===== config.mk =====
export PLATFORM = ihp-sg13g2
export DESIGN_NAME = sync_fifo_flex_flat
export DESIGN_NICKNAME = d
export VERILOG_FILES = /design/src/rtl/sync_fifo_flex_if.sv /design/src/rtl/sync_fifo_flex.sv /design/src/flat_wrapper.sv
export SDC_FILE = /design/constraint.sdc
export NUM_CORES = 1
export LEC_CHECK = 0
export BUFFER_PORTS_ARGS = -buffer_cell sg13g2_buf_2
export CAP_MARGIN = 20
export CORE_UTILIZATION = 48
export CTS_BUF_LIST = sg13g2_buf_4
export DETAILED_ROUTE_END_ITERATION = 6
export HOLD_SLACK_MARGIN = 0.12
export PLACE_DENSITY_LB_ADDON = 0.05
export SLEW_MARGIN = 15
export SYNTH_ARGS = -nofsm -noshare
export SYNTH_HDL_FRONTEND = slang
export SYNTH_SLANG_ARGS = --single-unit

===== constraint.sdc =====
create_clock -name clk -period 1.2 [get_ports clk]
set_input_delay 0 -clock clk [delete_from_list [all_inputs] [get_ports clk]]
set_output_delay 0 -clock clk [all_outputs]
set_load 0.005 [all_outputs]

===== src/rtl/sync_fifo_flex_if.sv =====
// Handshake bundle between sync_fifo_flex and its producer/consumer.
// Both ports of the FIFO share one clock, so the bundle carries no clock.
interface sync_fifo_flex_if #(
    parameter int DATA_WIDTH = 8,
    parameter int DEPTH      = 10
);
    localparam int CW = $clog2(DEPTH + 1);

    logic                  flush;
    logic                  wr_en;
    logic [DATA_WIDTH-1:0] data_in;
    logic                  rd_en;
    logic [DATA_WIDTH-1:0] data_out;
    logic                  FULL;
    logic                  EMPTY;
    logic                  ALMOST_FULL;
    logic                  ALMOST_EMPTY;
    logic [CW-1:0]         count;
    logic                  overflow;
    logic                  underflow;

    modport master (
        output flush, wr_en, data_in, rd_en,
        input  data_out, FULL, EMPTY, ALMOST_FULL, ALMOST_EMPTY,
        input  count, overflow, underflow
    );

    modport slave (
        input  flush, wr_en, data_in, rd_en,
        output data_out, FULL, EMPTY, ALMOST_FULL, ALMOST_EMPTY,
        output count, overflow, underflow
    );
endinterface


===== src/rtl/sync_fifo_flex.sv =====
// Single-clock FIFO for any DEPTH >= 2 with count, thresholds, error pulses.
// Define SYNC_FIFO_FWFT_EN for first-word-fall-through reads.
module sync_fifo_flex #(
    parameter int DATA_WIDTH    = 8,
    parameter int DEPTH         = 10,
    parameter int AFULL_THRESH  = DEPTH - 2,
    parameter int AEMPTY_THRESH = 2
) (
    input  logic             clk,
    input  logic             rst_n,
    sync_fifo_flex_if.slave  f
);
    localparam int CW = $clog2(DEPTH + 1);
    localparam int PW = $clog2(DEPTH);

    localparam logic [CW-1:0] DEPTH_C = CW'(DEPTH);
    localparam logic [CW-1:0] AF_C    = CW'(AFULL_THRESH);
    localparam logic [CW-1:0] AE_C    = CW'(AEMPTY_THRESH);
    localparam logic [PW-1:0] LAST_P  = PW'(DEPTH - 1);

    logic [DATA_WIDTH-1:0] mem [DEPTH];
    logic [PW-1:0]         wr_ptr;
    logic [PW-1:0]         rd_ptr;
    logic [CW-1:0]         cnt;
    logic [CW-1:0]         cnt_nxt;
    logic                  ovf_q;
    logic                  udf_q;
    logic                  full;
    logic                  empty;
    logic                  rd_ok;
    logic                  wr_ok;

    assign full  = (cnt == DEPTH_C);
    assign empty = (cnt == '0);
    assign rd_ok = f.rd_en & ~empty;
    assign wr_ok = f.wr_en & (~full | rd_ok);

    always_comb begin
        cnt_nxt = cnt;
        if (wr_ok && !rd_ok) begin
            cnt_nxt = cnt + CW'(1);
        end else if (rd_ok && !wr_ok) begin
            cnt_nxt = cnt - CW'(1);
        end
    end

    // Explicit wrap so non-power-of-2 depths work.
    always_ff @(posedge clk or negedge rst_n) begin
        if (!rst_n) begin
            wr_ptr <= '0;
            rd_ptr <= '0;
            cnt    <= '0;
            ovf_q  <= 1'b0;
            udf_q  <= 1'b0;
        end else if (f.flush) begin
            wr_ptr <= '0;
            rd_ptr <= '0;
            cnt    <= '0;
            ovf_q  <= 1'b0;
            udf_q  <= 1'b0;
        end else begin
            if (wr_ok) begin
                wr_ptr <= (wr_ptr == LAST_P) ? '0 : wr_ptr + PW'(1);
            end
            if (rd_ok) begin
                rd_ptr <= (rd_ptr == LAST_P) ? '0 : rd_ptr + PW'(1);
            end
            cnt   <= cnt_nxt;
            ovf_q <= f.wr_en & full & ~rd_ok;
            udf_q <= f.rd_en & empty;
        end
    end

    always_ff @(posedge clk) begin
        if (wr_ok && !f.flush) begin
            mem[wr_ptr] <= f.data_in;
        end
    end

`ifdef SYNC_FIFO_FWFT_EN
    assign f.data_out = empty ? '0 : mem[rd_ptr];
`else
    logic [DATA_WIDTH-1:0] dout_q;

    always_ff @(posedge clk or negedge rst_n) begin
        if (!rst_n) begin
            dout_q <= '0;
        end else if (rd_ok && !f.flush) begin
            dout_q <= mem[rd_ptr];
        end
    end

    assign f.data_out = dout_q;
`endif

    assign f.FULL         = full;
    assign f.EMPTY        = empty;
    assign f.ALMOST_FULL  = (cnt >= AF_C);
    assign f.ALMOST_EMPTY = (cnt <= AE_C);
    assign f.count        = cnt;
    assign f.overflow     = ovf_q;
    assign f.underflow    = udf_q;
endmodule


===== src/flat_wrapper.sv =====
// flat-port wrapper written by rule: the top's interface ports become plain ports
module sync_fifo_flex_flat 
#(
    parameter int DATA_WIDTH    = 8,
    parameter int DEPTH         = 10,
    parameter int AFULL_THRESH  = DEPTH - 2,
    parameter int AEMPTY_THRESH = 2
)
  (clk, rst_n, f_flush, f_wr_en, f_data_in, f_rd_en, f_data_out, f_FULL, f_EMPTY, f_ALMOST_FULL, f_ALMOST_EMPTY, f_count, f_overflow, f_underflow);
  sync_fifo_flex_if #(.DATA_WIDTH(DATA_WIDTH), .DEPTH(DEPTH)) f_i ();
  input  logic clk;
  input  logic rst_n;
  input wire logic [$bits(f_i.flush)-1:0] f_flush;
  input wire logic [$bits(f_i.wr_en)-1:0] f_wr_en;
  input wire logic [$bits(f_i.data_in)-1:0] f_data_in;
  input wire logic [$bits(f_i.rd_en)-1:0] f_rd_en;
  output wire logic [$bits(f_i.data_out)-1:0] f_data_out;
  output wire logic [$bits(f_i.FULL)-1:0] f_FULL;
  output wire logic [$bits(f_i.EMPTY)-1:0] f_EMPTY;
  output wire logic [$bits(f_i.ALMOST_FULL)-1:0] f_ALMOST_FULL;
  output wire logic [$bits(f_i.ALMOST_EMPTY)-1:0] f_ALMOST_EMPTY;
  output wire logic [$bits(f_i.count)-1:0] f_count;
  output wire logic [$bits(f_i.overflow)-1:0] f_overflow;
  output wire logic [$bits(f_i.underflow)-1:0] f_underflow;
  assign f_i.flush = f_flush;
  assign f_i.wr_en = f_wr_en;
  assign f_i.data_in = f_data_in;
  assign f_i.rd_en = f_rd_en;
  assign f_data_out = f_i.data_out;
  assign f_FULL = f_i.FULL;
  assign f_EMPTY = f_i.EMPTY;
  assign f_ALMOST_FULL = f_i.ALMOST_FULL;
  assign f_ALMOST_EMPTY = f_i.ALMOST_EMPTY;
  assign f_count = f_i.count;
  assign f_overflow = f_i.overflow;
  assign f_underflow = f_i.underflow;
  sync_fifo_flex #(.DATA_WIDTH(DATA_WIDTH), .DEPTH(DEPTH), .AFULL_THRESH(AFULL_THRESH), .AEMPTY_THRESH(AEMPTY_THRESH)) u_core (.clk(clk), .rst_n(rst_n), .f(f_i));
endmodule

## After elaboration in Yosys (flattened, before gate mapping)

Memory sizes are Yosys's and may differ from the RTL's. A register that Yosys moved wholly into a read port is not among the register bits.
Index checks and enable logic that the tools add are counted.
W data, S select, Z words.

| storage, ports and cells | value |
|---|---|
| register bits after elaboration | 14 |
| RAM bits | 80 |
| input port bits | 13 |
| output and inout bits | 18 |
| logic and storage cells | 49 |
| memories | 1 |

| cells by class | value |
|---|---|
| add/subtract/negate cells | 4 |
| $lt $le $gt $ge | 2 |
| equal/unequal tests | 3 |
| mux-type cells | 13 |
| bitwise logic cells | 9 |
| reduce and logical (&&, ||, !) cells | 12 |

Memory list:

| memory | words | width | rd ports | clocked after Yosys merged registers in | wr ports | line | source |
|---|---|---|---|---|---|---|---|
| u_core.mem | 10 | 8 | 1 | 1 | 1 | sync_fifo_flex.sv:21 | `logic [DATA_WIDTH-1:0] mem [DEPTH];` |

Operators by type and width:

| operator | count |
|---|---|
| $mux W4 | 9 |
| $add A4 B1 Y4 const B | 3 |
| $eq A4 B4 Y1 const B | 3 |
| $and A1 B1 Y1 | 5 |
| $ge A4 B4 Y1 const B | 1 |
| $le A4 B2 Y1 const B | 1 |
| $logic_and A1 B1 Y1 | 4 |
| $logic_not A1 Y1 | 4 |
| $logic_not A4 Y1 | 1 |
| $mux W1 | 4 |
| $reduce_bool A2 Y1 | 2 |
| $sub A4 B1 Y4 const B | 1 |
| $not A1 Y1 | 3 |
| $reduce_bool A3 Y1 | 1 |
| $or A1 B1 Y1 | 1 |

## Logic depth before layout (Yosys ltp)

Gate-level depths: netlist of the first run.

| logic depth | value |
|---|---|
| depth in word-level cells | 10 |
| depth in mapped cells | 8 |
| mapped depth without buffers | 5 |

## Worst setup path before layout of the first run

No wires, ideal clock.

| timing | value |
|---|---|
| path type | flip-flop to flip-flop |
| start | register u_core.cnt[0], in the netlist u_core.f.count[0] |
| end | memory u_core.mem[0][0] |
| library setup time | 0.122 ns |
| data arrival time | 1.041 ns |
| data required time | 1.078 ns |
| setup slack | 0.037 ns |
| cell stages (with the launch flop) | 9 |
| path buffers | 4 |
| clock period less this slack | 1.163 ns |
| cell sequence | dfrbpq_1 buf_16 or2_2 or3_1 buf_8 buf_16 nand4_1 buf_8 mux2_1 |

| on the way | value |
|---|---|
| longest elaborated chain between the ends | 8 |
| elaborated cells between the ends (all ways) | 10 |
| those cells by class | eq/ne: 1; mux: 2; bitwise: 5; reduce/logical: 2 |

Ends and longest elaborated chain:

| element | line | source |
|---|---|---|
| start, declared | sync_fifo_flex.sv:24 | `logic [CW-1:0] cnt;` |
| start signal, assigned | sync_fifo_flex.sv:68 | `cnt <= cnt_nxt;` |
| $logic_not A4 Y1 | sync_fifo_flex.sv:34 | `assign empty = (cnt == '0);` |
| $not A1 Y1 | sync_fifo_flex.sv:35 | `assign rd_ok = f.rd_en & ~empty;` |
| $and A1 B1 Y1 | sync_fifo_flex.sv:35 |  |
| $or A1 B1 Y1 * | sync_fifo_flex.sv:36 | `assign wr_ok = f.wr_en & (~full \| rd_ok);` |
| $and A1 B1 Y1 * | sync_fifo_flex.sv:36 |  |
| $logic_and A1 B1 Y1 * | sync_fifo_flex.sv:75 | `if (wr_ok && !f.flush) begin` |
| $mux W1 * | sync_fifo_flex.sv:75 |  |
| $mux W1 (implied by the code) * | sync_fifo_flex.sv:76 | `mem[wr_ptr] <= f.data_in;` |
| end, declared | sync_fifo_flex.sv:21 |  |

Every way passes the cells marked *; elsewhere a longest branch is shown, timed or not.

## Final worst setup path of the first run

| timing | value |
|---|---|
| start | register u_core.cnt[0], in the netlist u_core.f.count[0] |
| end | memory u_core.mem[7][3] |

Same word-level chain as after synthesis.

==> results of run 1 <==
==> registers in the layout, summed over array words and instances, names as in the netlist <==
| register | flops |
|---|---|
| u_core.mem | 80 |
| u_core.rd_ptr | 4 |
| u_core.f.count | 4 |
| u_core.f.overflow | 1 |
| u_core.f.data_out | 8 |
| u_core.wr_ptr | 4 |
| u_core.f.underflow | 1 |
==> power by group through the flow <==
stage / sequential (W) / clock [W] / combinational (W)
after CTS: 0.00534 / 0.00135 / 0.000892
after global routing: 0.00537 / 0.00147 / 0.000974
after detailed placement: 0.00541 / 0 / 0.000864
after floorplan: 0.00533 / 0 / 0.000667
after global placement: 0.00541 / 0 / 0.000854
final: 0.00533 / 0.00130 / 0.000892
==> metrics by stage <==
stage               cells  utilization, %  worst slack [ps]  area, sq um
floorplan             450               -             36.75         9803
global placement      491           53.46             77.56        10060
detailed placement    491           53.46             28.88        10060
CTS                   529           56.02             6.343        10540
global route          533           56.39           -0.6750        10610
finish                533           56.39             60.30        10610
==> worst paths after layout <==
| check | from | endpoint | slack (ps) | depth (start not counted) |
|---|---|---|---|---|
| min in group clk | f_flush | u_core.wr_ptr[1] | 220 | 3 |
| worst max register to register | u_core.f.count[0] | u_core.mem[7][3] | 60 | 7 |
| worst max-delay path | u_core.f.count[0] | u_core.mem[7][3] | 60 | 7 |
| worst min register to register | u_core.f.data_out[5] | u_core.f.data_out[5] | 320 | 1 |
| max in group asynchronous | rst_n | u_core.f.data_out[4] | 990 | 2 |
| worst min-delay path | rst_n | u_core.wr_ptr[1] | 130 | 2 |
==> synth_stat cells, types with 2 or more instances <==
cell type | number | area share, %
and3_1 | 2 | 0.28
nand3b_1 | 2 | 0.28
and2_1 | 7 | 0.69
buf_2 | 11 | 1.1
nor3_1 | 6 | 0.59
nand2_1 | 4 | 0.31
buf_8 | 11 | 2.8
buf_1 | 6 | 0.47
mux4_1 | 16 | 6.6
dfrbpq_1 | 102 | 54
a221oi_1 | 2 | 0.31
buf_4 | 8 | 1.3
buf_16 | 2 | 0.98
xnor2_1 | 2 | 0.31
o21ai_1 | 9 | 0.88
nand3_1 | 5 | 0.49
inv_1 | 10 | 0.59
and4_1 | 3 | 0.47
nor2_1 | 14 | 1.1
nand2b_1 | 2 | 0.20
a21oi_1 | 7 | 0.69
nor2b_1 | 7 | 0.69
mux2_1 | 114 | 22
nand4_1 | 9 | 1.1
==> cells by family after synthesis <==
kind of cell,count (synthesis),share of synthesized area [%]
AO/OA/AOI/OAI,20,2.142
XOR/XNOR,2,0.3145
other,1,0.07863
multiplexers,130,29.02
buffers and inverters,48,7.195
AND/OR/NAND/NOR,68,7.116
flip-flops,102,54.14
==> area by class of cell <==
class / instances / share of cell area [%]
clock buffer: 17 / 2.326
clock inverter: 10 / 0.5132
inverter: 10 / 0.5303
multi-input combinational: 220 / 33.61
sequential: 102 / 47.14
tie: 80 / 5.474
timing repair buffer: 94 / 10.40
==> critical path, delay by kind of cell, from the launching register on <==
kind | cells | cell delay, ps
buffers and inverters | 3 | 300
flip-flops | 1 | 200
AND/OR/NAND/NOR | 3 | 370
multiplexers | 1 | 150
==> repair_timing <==
action / CTS / global route
setup endpoints to repair: 0 / 23
setup buffers: 0 / 4
hold buffers: 11 / 0
endpoints found under the hold margin: 93 / 0
resized for setup: 0 / 8
==> routing by layer <==
layer | global-route usage, % | vias up | share of wire [%]
Metal5 | 0 | - | 0
Metal4 | 0 | 0 | 0.63
Metal3 | 11.41 | 25 | 48
Metal2 | 16.13 | 1391 | 52
Metal1 | - | 1665 | -
==> placed cells by master (no fill, tap or decap), drive strengths merged, types with 2 or more instances in the layout <==
cell type    netlist  routed
nor2b              8       8
tiehi              1      80
mux4              16      16
nand2b             2       2
a221oi             2       2
dfrbpq           102     102
and3               2       2
mux2             114     114
nor2              14      14
buf               38     100
nand4              9       9
and4               3       3
or4                2       2
and2               7       7
a21oi              7       7
dlygate4sd3        0      11
nand3              5       5
nor3               6       6
nand3b             2       2
nand2              5       5
xnor2              2       2
o21ai              9       9
inv               10      20
==> run_results.csv, run 1 <==
group,metric,value,unit
critical_path,path_max_fanout,8,
place,gp_congestion,0.4755,
timing,final_max_slew_viol_count,0,
detailed_routing,routed_via_density,5.780,
timing,fin_skew,9.988,ps
layout,fill_cells,985,
power_and_ir_drop,swShare,16.29,%
logic_synthesis,syn_area,9230,sq um
cts,cts_root_buf,"buf_4",
detailed_routing,wl_metal4,93,um
die,coreArea,18810,sq um
cts,clkLatencyLatePin,300,ps
timing,drv_fanout,1,
power_and_ir_drop,pwr_density_cell,709.2,nW/um^2
logic_synthesis,synthFlopType,"dfrbpq_1",
power_and_ir_drop,peakVddDrop,0.009420,V
min_path,hold_class,"in2async",
critical_path,crit_slowest_cell,"dfrbpq_1",
detailed_routing,metal3_length,7.021,mm
detailed_routing,ant_nets,0,
run_status,status,"finished, violations left",
layout,fin_nets,538,
timing,fmax,877.4,MHz
cts,clock_sink_count,102,
timing,maxSlewHeadroom,88.24,%
detailed_routing,wl_metal2,7.609,mm
critical_path,cp_data_arrival_time,1320,ps
logic_synthesis,syn_avg_cell_area,24.88,sq um
place,io_buffers,30,
cts,clock_path_buffers,2,
logic_synthesis,synth_cell_type_count,34,
critical_path,cp-start-kind,"register",
detailed_routing,vias,3081,
die,die_w,173.7,um
power_and_ir_drop,p_int,0.006297,W
power_and_ir_drop,p_comb_share,11.9,%
cts,cts_made_buffers,17,
timing,setup_violations,0,
cts,h-tree-depth,4,
timing,whs,130.2,ps
global_routing,grt_pass1_wl,22.73,mm
critical_path,required,1380,ps
power_and_ir_drop,p_clk_share,17.2,%
timing,finalCritPeriodShare,94.98,%
layout,multiInputGateArea,3565,sq um
critical_path,max_stage_delay,200,ps
power_and_ir_drop,p_sw,0.001225,W
cts,clkTransAtPathRegs,60,ps
global_routing,grt_pass1_vias,3225,
die,taps,0,
critical_path,cp-end-kind,"register",
run_status,violations,"max-fanout violations",
power_and_ir_drop,p_leak,571.5,nW
logic_synthesis,seq_area_frac_synth,54.14,%
critical_path,path_class,"reg2reg",
layout,drive_gt1_share,14.26,%
global_routing,grt_max_degree,17,
detailed_routing,drtPass1Iterations,4,
die,row_count,36,
detailed_routing,wirelength,14.72,mm
die,die-area,30160,sq um
critical_path,crit_chain,"or2_2 -> or3_1 -> buf_4 -> nand4_1 -> buf_2 -> buf_8 -> mux2_1",
cts,cts_tree,"done",
detailed_routing,wl_per_cell,27.62,um
timing,min_period,1140,ps
logic_synthesis,synth-seq-cells,102,
logic_synthesis,syn_inst,371,
detailed_routing,drt_drc_violations_left,0,
layout,diodes,0,
global_routing,grtUsageTotal,6.761,%
flow_run,maxCapViolCount,0,
power_and_ir_drop,pwr-share-seq,70.9,%
die,initial_core_util,49.06,%
layout,regArea,5000,sq um
place,hpwlAfterDp,10.71,mm
layout,syn2layout_area_growth,14.92,%
die,die_h,173.7,um
global_routing,overflow,0,
die,io_pins,31,
power_and_ir_drop,power.total,0.007523,W
timing,fin_setup_tns,0,ps
timing,worst-slew-pin-transition,294.8,ps
global_routing,antenna_found_initial,0,
detailed_routing,drt-initial-drc-count,135,
timing,hold_viol,0,
logic_synthesis,yosysWarnings,1,
Power figures use the tool's default switching activity.
==> run 2, diff against run 1 <==
- CORE_UTILIZATION: 48 -> 55
==> run_results.csv, run 2 (synthesis gave the netlist of run 1 again) <==
group,metric,value,unit
run_status,status,"finished, violations left",
run_status,violations,"max-fanout violations",
die,coreArea,16110,sq um
layout,fin_nets,538,
cts,clkLatencyLatePin,300,ps
layout,drive_gt1_share,14.63,%
timing,final_max_slew_viol_count,0,
place,post-place-ws,13.52,ps
layout,mostFrequentLayoutCells,"mux2_1, dfrbpq_1, tiehi, buf_2, buf_1",
timing,fin_setup_tns,0,ps
place,io_buffers,30,
detailed_routing,drt_drc_violations_left,0,
cts,cts_root_buf,"buf_4",
critical_path,required,1380,ps
cts,clock_path_buffers,2,
layout,largest_reg_flops,80,
detailed_routing,wirelength,14.51,mm
layout,syn2layout_area_growth,14.82,%
timing,whs,233.2,ps
timing,rsz0062_at_grt,"false",
cts,cts_tree,"done",
critical_path,cp_data_arrival_time,1330,ps
critical_path,crit_chain,"or2_2 -> or3_1 -> buf_2 -> nand4_1 -> buf_8 -> mux2_1",
timing,maxSlewHeadroom,87.49,%
power_and_ir_drop,p_leak,409.7,nW
power_and_ir_drop,p_clk_share,17.3,%
die,die_w,164.5,um
detailed_routing,vias,3109,
cts,clkTransAtPathRegs,60,ps
layout,layout_commonest_cell,"mux2_1",
power_and_ir_drop,pwr-share-seq,70.9,%
cts,clock_sink_count,102,
power_and_ir_drop,pwr_density_cell,710.0,nW/um^2
layout,largest_register,"u_core.mem",
critical_path,path_class,"reg2reg",
timing,drv_fanout,1,
timing,setup_slack,52.92,ps
global_routing,grtUsageTotal,7.730,%
critical_path,max_stage_delay,190,ps
layout,diodes,0,
timing,worst-slew-pin-transition,313.8,ps
global_routing,overflow,0,
die,taps,0,
timing,hold_viol,0,
timing,fmax,871.8,MHz
timing,min_period,1147,ps
place,gp_congestion,0.4549,
cts,h-tree-depth,4,
die,initial_core_util,57.31,%
timing,finalCritPeriodShare,95.59,%
detailed_routing,wl_per_cell,27.23,um
critical_path,critical_path_buf_inv_count,2,
power_and_ir_drop,p_int,0.006297,W
die,die_h,164.5,um
die,die-area,27080,sq um
place,hpwlAfterDp,10.44,mm
detailed_routing,ant_nets,0,
global_routing,grt_pass1_wl,23.21,mm
timing,fin_skew,12.07,ps
min_path,hold_class,"in2reg",
critical_path,cp-end-kind,"register",
global_routing,antenna_found_initial,0,
timing,setup_violations,0,
critical_path,crit_family,"simple AND/OR/NAND/NOR gates",
die,io_pins,31,
critical_path,cp-start-kind,"register",
power_and_ir_drop,peakVddDrop,0.004454,V
flow_run,maxCapViolCount,0,
detailed_routing,routed_via_density,5.833,
power_and_ir_drop,p_comb_share,11.9,%
global_routing,grt_pass1_vias,3338,
detailed_routing,drtPass1Iterations,4,
detailed_routing,drt-initial-drc-count,139,
cts,cts_made_buffers,17,
global_routing,grt_max_degree,17,
critical_path,crit_slowest_cell,"dfrbpq_1",
die,row_count,33,
critical_path,path_max_fanout,8,
power_and_ir_drop,p_sw,0.001228,W
power_and_ir_drop,swShare,16.32,%
-- run 2: cell types whose count changed in the layout (fill, tap and decap cells not counted), sizes merged --
cell / before / now
buf: 100 / 99
dlygate4sd3: 11 / 12
-- run 2: final cells by class --
type / count / area [sq um]
clock buffer: 17 / 246.8
clock inverter: 10 / 54.43
fill: 756 / 5509
inverter: 10 / 56.25
multi-input combinational: 220 / 3569
sequential: 102 / 4999
tie: 80 / 580.6
timing repair buffer: 94 / 1092
-- run 2: through the flow --
step	total power [W]	cells	utilization, %	area (sq um)
after floorplan	0.006000	450	-	9803
after global placement	0.006260	491	62.28	10030
after detailed placement	0.006278	491	62.28	10030
after CTS	0.007572	530	65.38	10530
after global routing	0.007816	533	65.80	10600
final	0.007525	533	65.80	10600
-- run 2: per-layer routing --
layer / routed length, um / up-vias / part of all wire, % / GRT usage (%)
Metal1: - / 1665 / - / -
Metal2: 7708 / 1415 / 53 / 19.38
Metal3: 6636 / 29 / 46 / 12.27
Metal4: 168 / 0 / 1.2 / 0
Metal5: 0 / - / 0 / 0
-- run 2: worst paths after layout --
kind / from / to / slack, ps / cells after the start
max in group asynchronous: rst_n / u_core.f.data_out[7] / 640 / 3
min in group asynchronous: rst_n / u_core.f.count[0] / 470 / 3
min: f_flush / u_core.wr_ptr[1] / 230 / 3
max reg2reg: u_core.f.count[0] / u_core.mem[8][0] / 50 / 6
max: u_core.f.count[0] / u_core.mem[8][0] / 50 / 6
min reg2reg: u_core.f.data_out[2] / u_core.f.data_out[2] / 320 / 1
-- run 2: repair_timing --
item | in CTS | in global routing
hold buffers | 12 | 0
hold endpoints to repair | 95 | 0
resized for setup | 1 | 6
pin swaps | 0 | 6
cloned | 0 | 0
setup buffers | 0 | 3
endpoints found under the setup margin | 3 | 57
-- run 2: worst min-delay path, delay by kind of cell --
family / cells / cell delay [ps]
AO/OA/AOI/OAI: 1 / 40
buffers and inverters: 2 / 470
-- run 2: power by group through the flow --
stage               sequential, W  combinational [W]  clock, W
finish                    0.00533           0.000892   0.00130
global route              0.00537           0.000973   0.00147
CTS                       0.00534           0.000894   0.00133
detailed placement        0.00541           0.000867         0
global placement          0.00540           0.000856         0
floorplan                 0.00533           0.000667         0
==> run 3, diff against run 2 <==
- PLACE_DENSITY: default -> 0.79
- PLACE_DENSITY_LB_ADDON: 0.05 -> default
==> run_results.csv, run 3 (synthesis gave the netlist of run 1 again) <==
group,metric,value,unit
run_status,status,"finished, violations left",
run_status,violations,"max-fanout violations",
detailed_routing,routed_via_density,5.928,
global_routing,grt_max_degree,17,
place,hpwlAfterDp,10.46,mm
cts,clock_sink_count,102,
layout,fill_cells,748,
timing,drv_fanout,1,
detailed_routing,drt_drc_violations_left,0,
timing,fin_skew,8.423,ps
critical_path,required,1370,ps
critical_path,path_max_fanout,8,
die,die-area,27080,sq um
cts,clkTransAtPathRegs,50,ps
place,gp_congestion,0.4523,
layout,syn2layout_area_growth,14.41,%
detailed_routing,wirelength,14.33,mm
place,post_dp_cell_area,10000,sq um
layout,final_area,10560,sq um
timing,worst-slew-pin-transition,273.1,ps
layout,finalNonFillerCells,530,
layout,drive_gt1_share,14.34,%
cts,cts_made_buffers,17,
cts,clkLatencyLatePin,300,ps
detailed_routing,drtPass1Iterations,4,
global_routing,grt_pass1_vias,3334,
place,post-place-ws,22.70,ps
detailed_routing,ant_nets,0,
layout,mostFrequentLayoutCells,"mux2_1, dfrbpq_1, tiehi, buf_2, buf_1",
timing,hold_viol,0,
flow_run,maxCapViolCount,0,
critical_path,cp_data_arrival_time,1330,ps
die,taps,0,
die,coreArea,16110,sq um
die,initial_core_util,57.31,%
detailed_routing,wl_per_cell,27.04,um
die,row_count,33,
power_and_ir_drop,p_leak,412.1,nW
die,die_h,164.5,um
timing,setup_violations,0,
critical_path,max_stage_delay,200,ps
detailed_routing,vias,3142,
timing,maxSlewHeadroom,89.11,%
die,die_w,164.5,um
power_and_ir_drop,peakVddDrop,0.01162,V
detailed_routing,wl_metal2,7.553,mm
place,io_buffers,30,
cts,clock_path_buffers,2,
critical_path,crit_chain,"or2_2 -> or3_1 -> buf_2 -> and4_1 -> buf_4 -> mux2_1",
global_routing,grtUsageTotal,7.582,%
cts,h-tree-depth,4,
die,io_pins,31,
timing,min_period,1160,ps
layout,diodes,0,
detailed_routing,wl_metal4,284,um
cts,cts_tree,"done",
global_routing,grt_pass1_wl,22.84,mm
timing,fmax,862.3,MHz
power_and_ir_drop,power.total,0.007502,W
global_routing,antenna_found_initial,0,
layout,largest_register,"u_core.mem",
layout,layout_commonest_cell,"mux2_1",
critical_path,path_class,"reg2reg",
cts,cts_root_buf,"buf_4",
critical_path,crit_slowest_cell,"dfrbpq_2",
detailed_routing,metal3_length,6.491,mm
timing,setup_slack,40.35,ps
critical_path,cp-start-kind,"register",
global_routing,overflow,0,
detailed_routing,drt-initial-drc-count,168,
place,dp_cells,488,
timing,final_max_slew_viol_count,0,
critical_path,cp-end-kind,"register",
layout,fin_nets,535,
min_path,hold_class,"in2reg",
layout,largest_reg_flops,80,
power_and_ir_drop,pwr_density_cell,710.4,nW/um^2
timing,finalCritPeriodShare,96.64,%
==> run 3: changes by cell type in the layout (fill, tap and decap cells not counted), sizes merged <==
cell and delta:
buf -3
==> run 3: final cells by class <==
type / count / area [sq um] / area share (%)
tie: 80 / 580.6 / 5.498
clock buffer: 17 / 246.8 / 2.337
clock inverter: 10 / 54.43 / 0.5155
multi-input combinational: 220 / 3565 / 33.76
timing repair buffer: 91 / 1058 / 10.02
sequential: 102 / 5000 / 47.35
inverter: 10 / 54.43 / 0.5155
==> run 3: repair_timing <==
| action | 4_1_cts | 5_1_grt |
|---|---|---|
| gates resized for setup | 1 | 6 |
| endpoints found under the hold margin | 95 | 0 |
| setup endpoints to repair | 1 | 67 |
| pin swaps | 0 | 2 |
| setup buffers | 0 | 3 |
| hold buffers | 12 | 0 |
==> run 3: path summary, 6_finish.rpt <==
kind / from / to / slack (ps) / cells past startpoint
worst max register to register: u_core.f.count[0] / u_core.mem[1][0] / 40 / 6
worst min-delay path: f_data_in[4] / u_core.mem[5][4] / 270 / 3
worst min register to register: u_core.f.data_out[2] / u_core.f.data_out[2] / 320 / 1
max in group asynchronous: rst_n / u_core.f.underflow / 530 / 3
worst max-delay path: u_core.f.count[0] / u_core.mem[1][0] / 40 / 6
min in group asynchronous: rst_n / u_core.wr_ptr[3] / 340 / 2
==> run 3: report_power, final <==
| part | switching, W | internal [W] |
|---|---|---|
| Combinational | 0.000314 | 0.000583 |
| Sequential | 0.000157 | 0.00516 |
| Clock | 0.000740 | 0.000544 |
| Total | 0.00121 | 0.00629 |
==> run 3: through the flow <==
stage                     hold WS [ps]  TNS [ps]  utilization (%)
after floorplan                  97.01         0                -
after global placement           208.1         0            62.12
after detailed placement         211.6         0            62.12
after CTS                        263.6         0            65.24
after global routing             249.4    -81.22            65.56
final                            271.5         0            65.56
==> run 3: critical path: cells and delay by family (launching register included) <==
family | cells | cell delay (ps)
flops | 1 | 200
simple gates | 3 | 400
buf+inv | 2 | 260
mux | 1 | 180
==> run 3: layer usage <==
metal | vias up | part of all wire (%) | global-route usage (%)
Metal1 | 1663 | - | -
Metal2 | 1430 | 53 | 19.06
Metal3 | 47 | 45 | 12.00
Metal4 | 2 | 2.0 | 0
Metal5 | - | 0 | 0
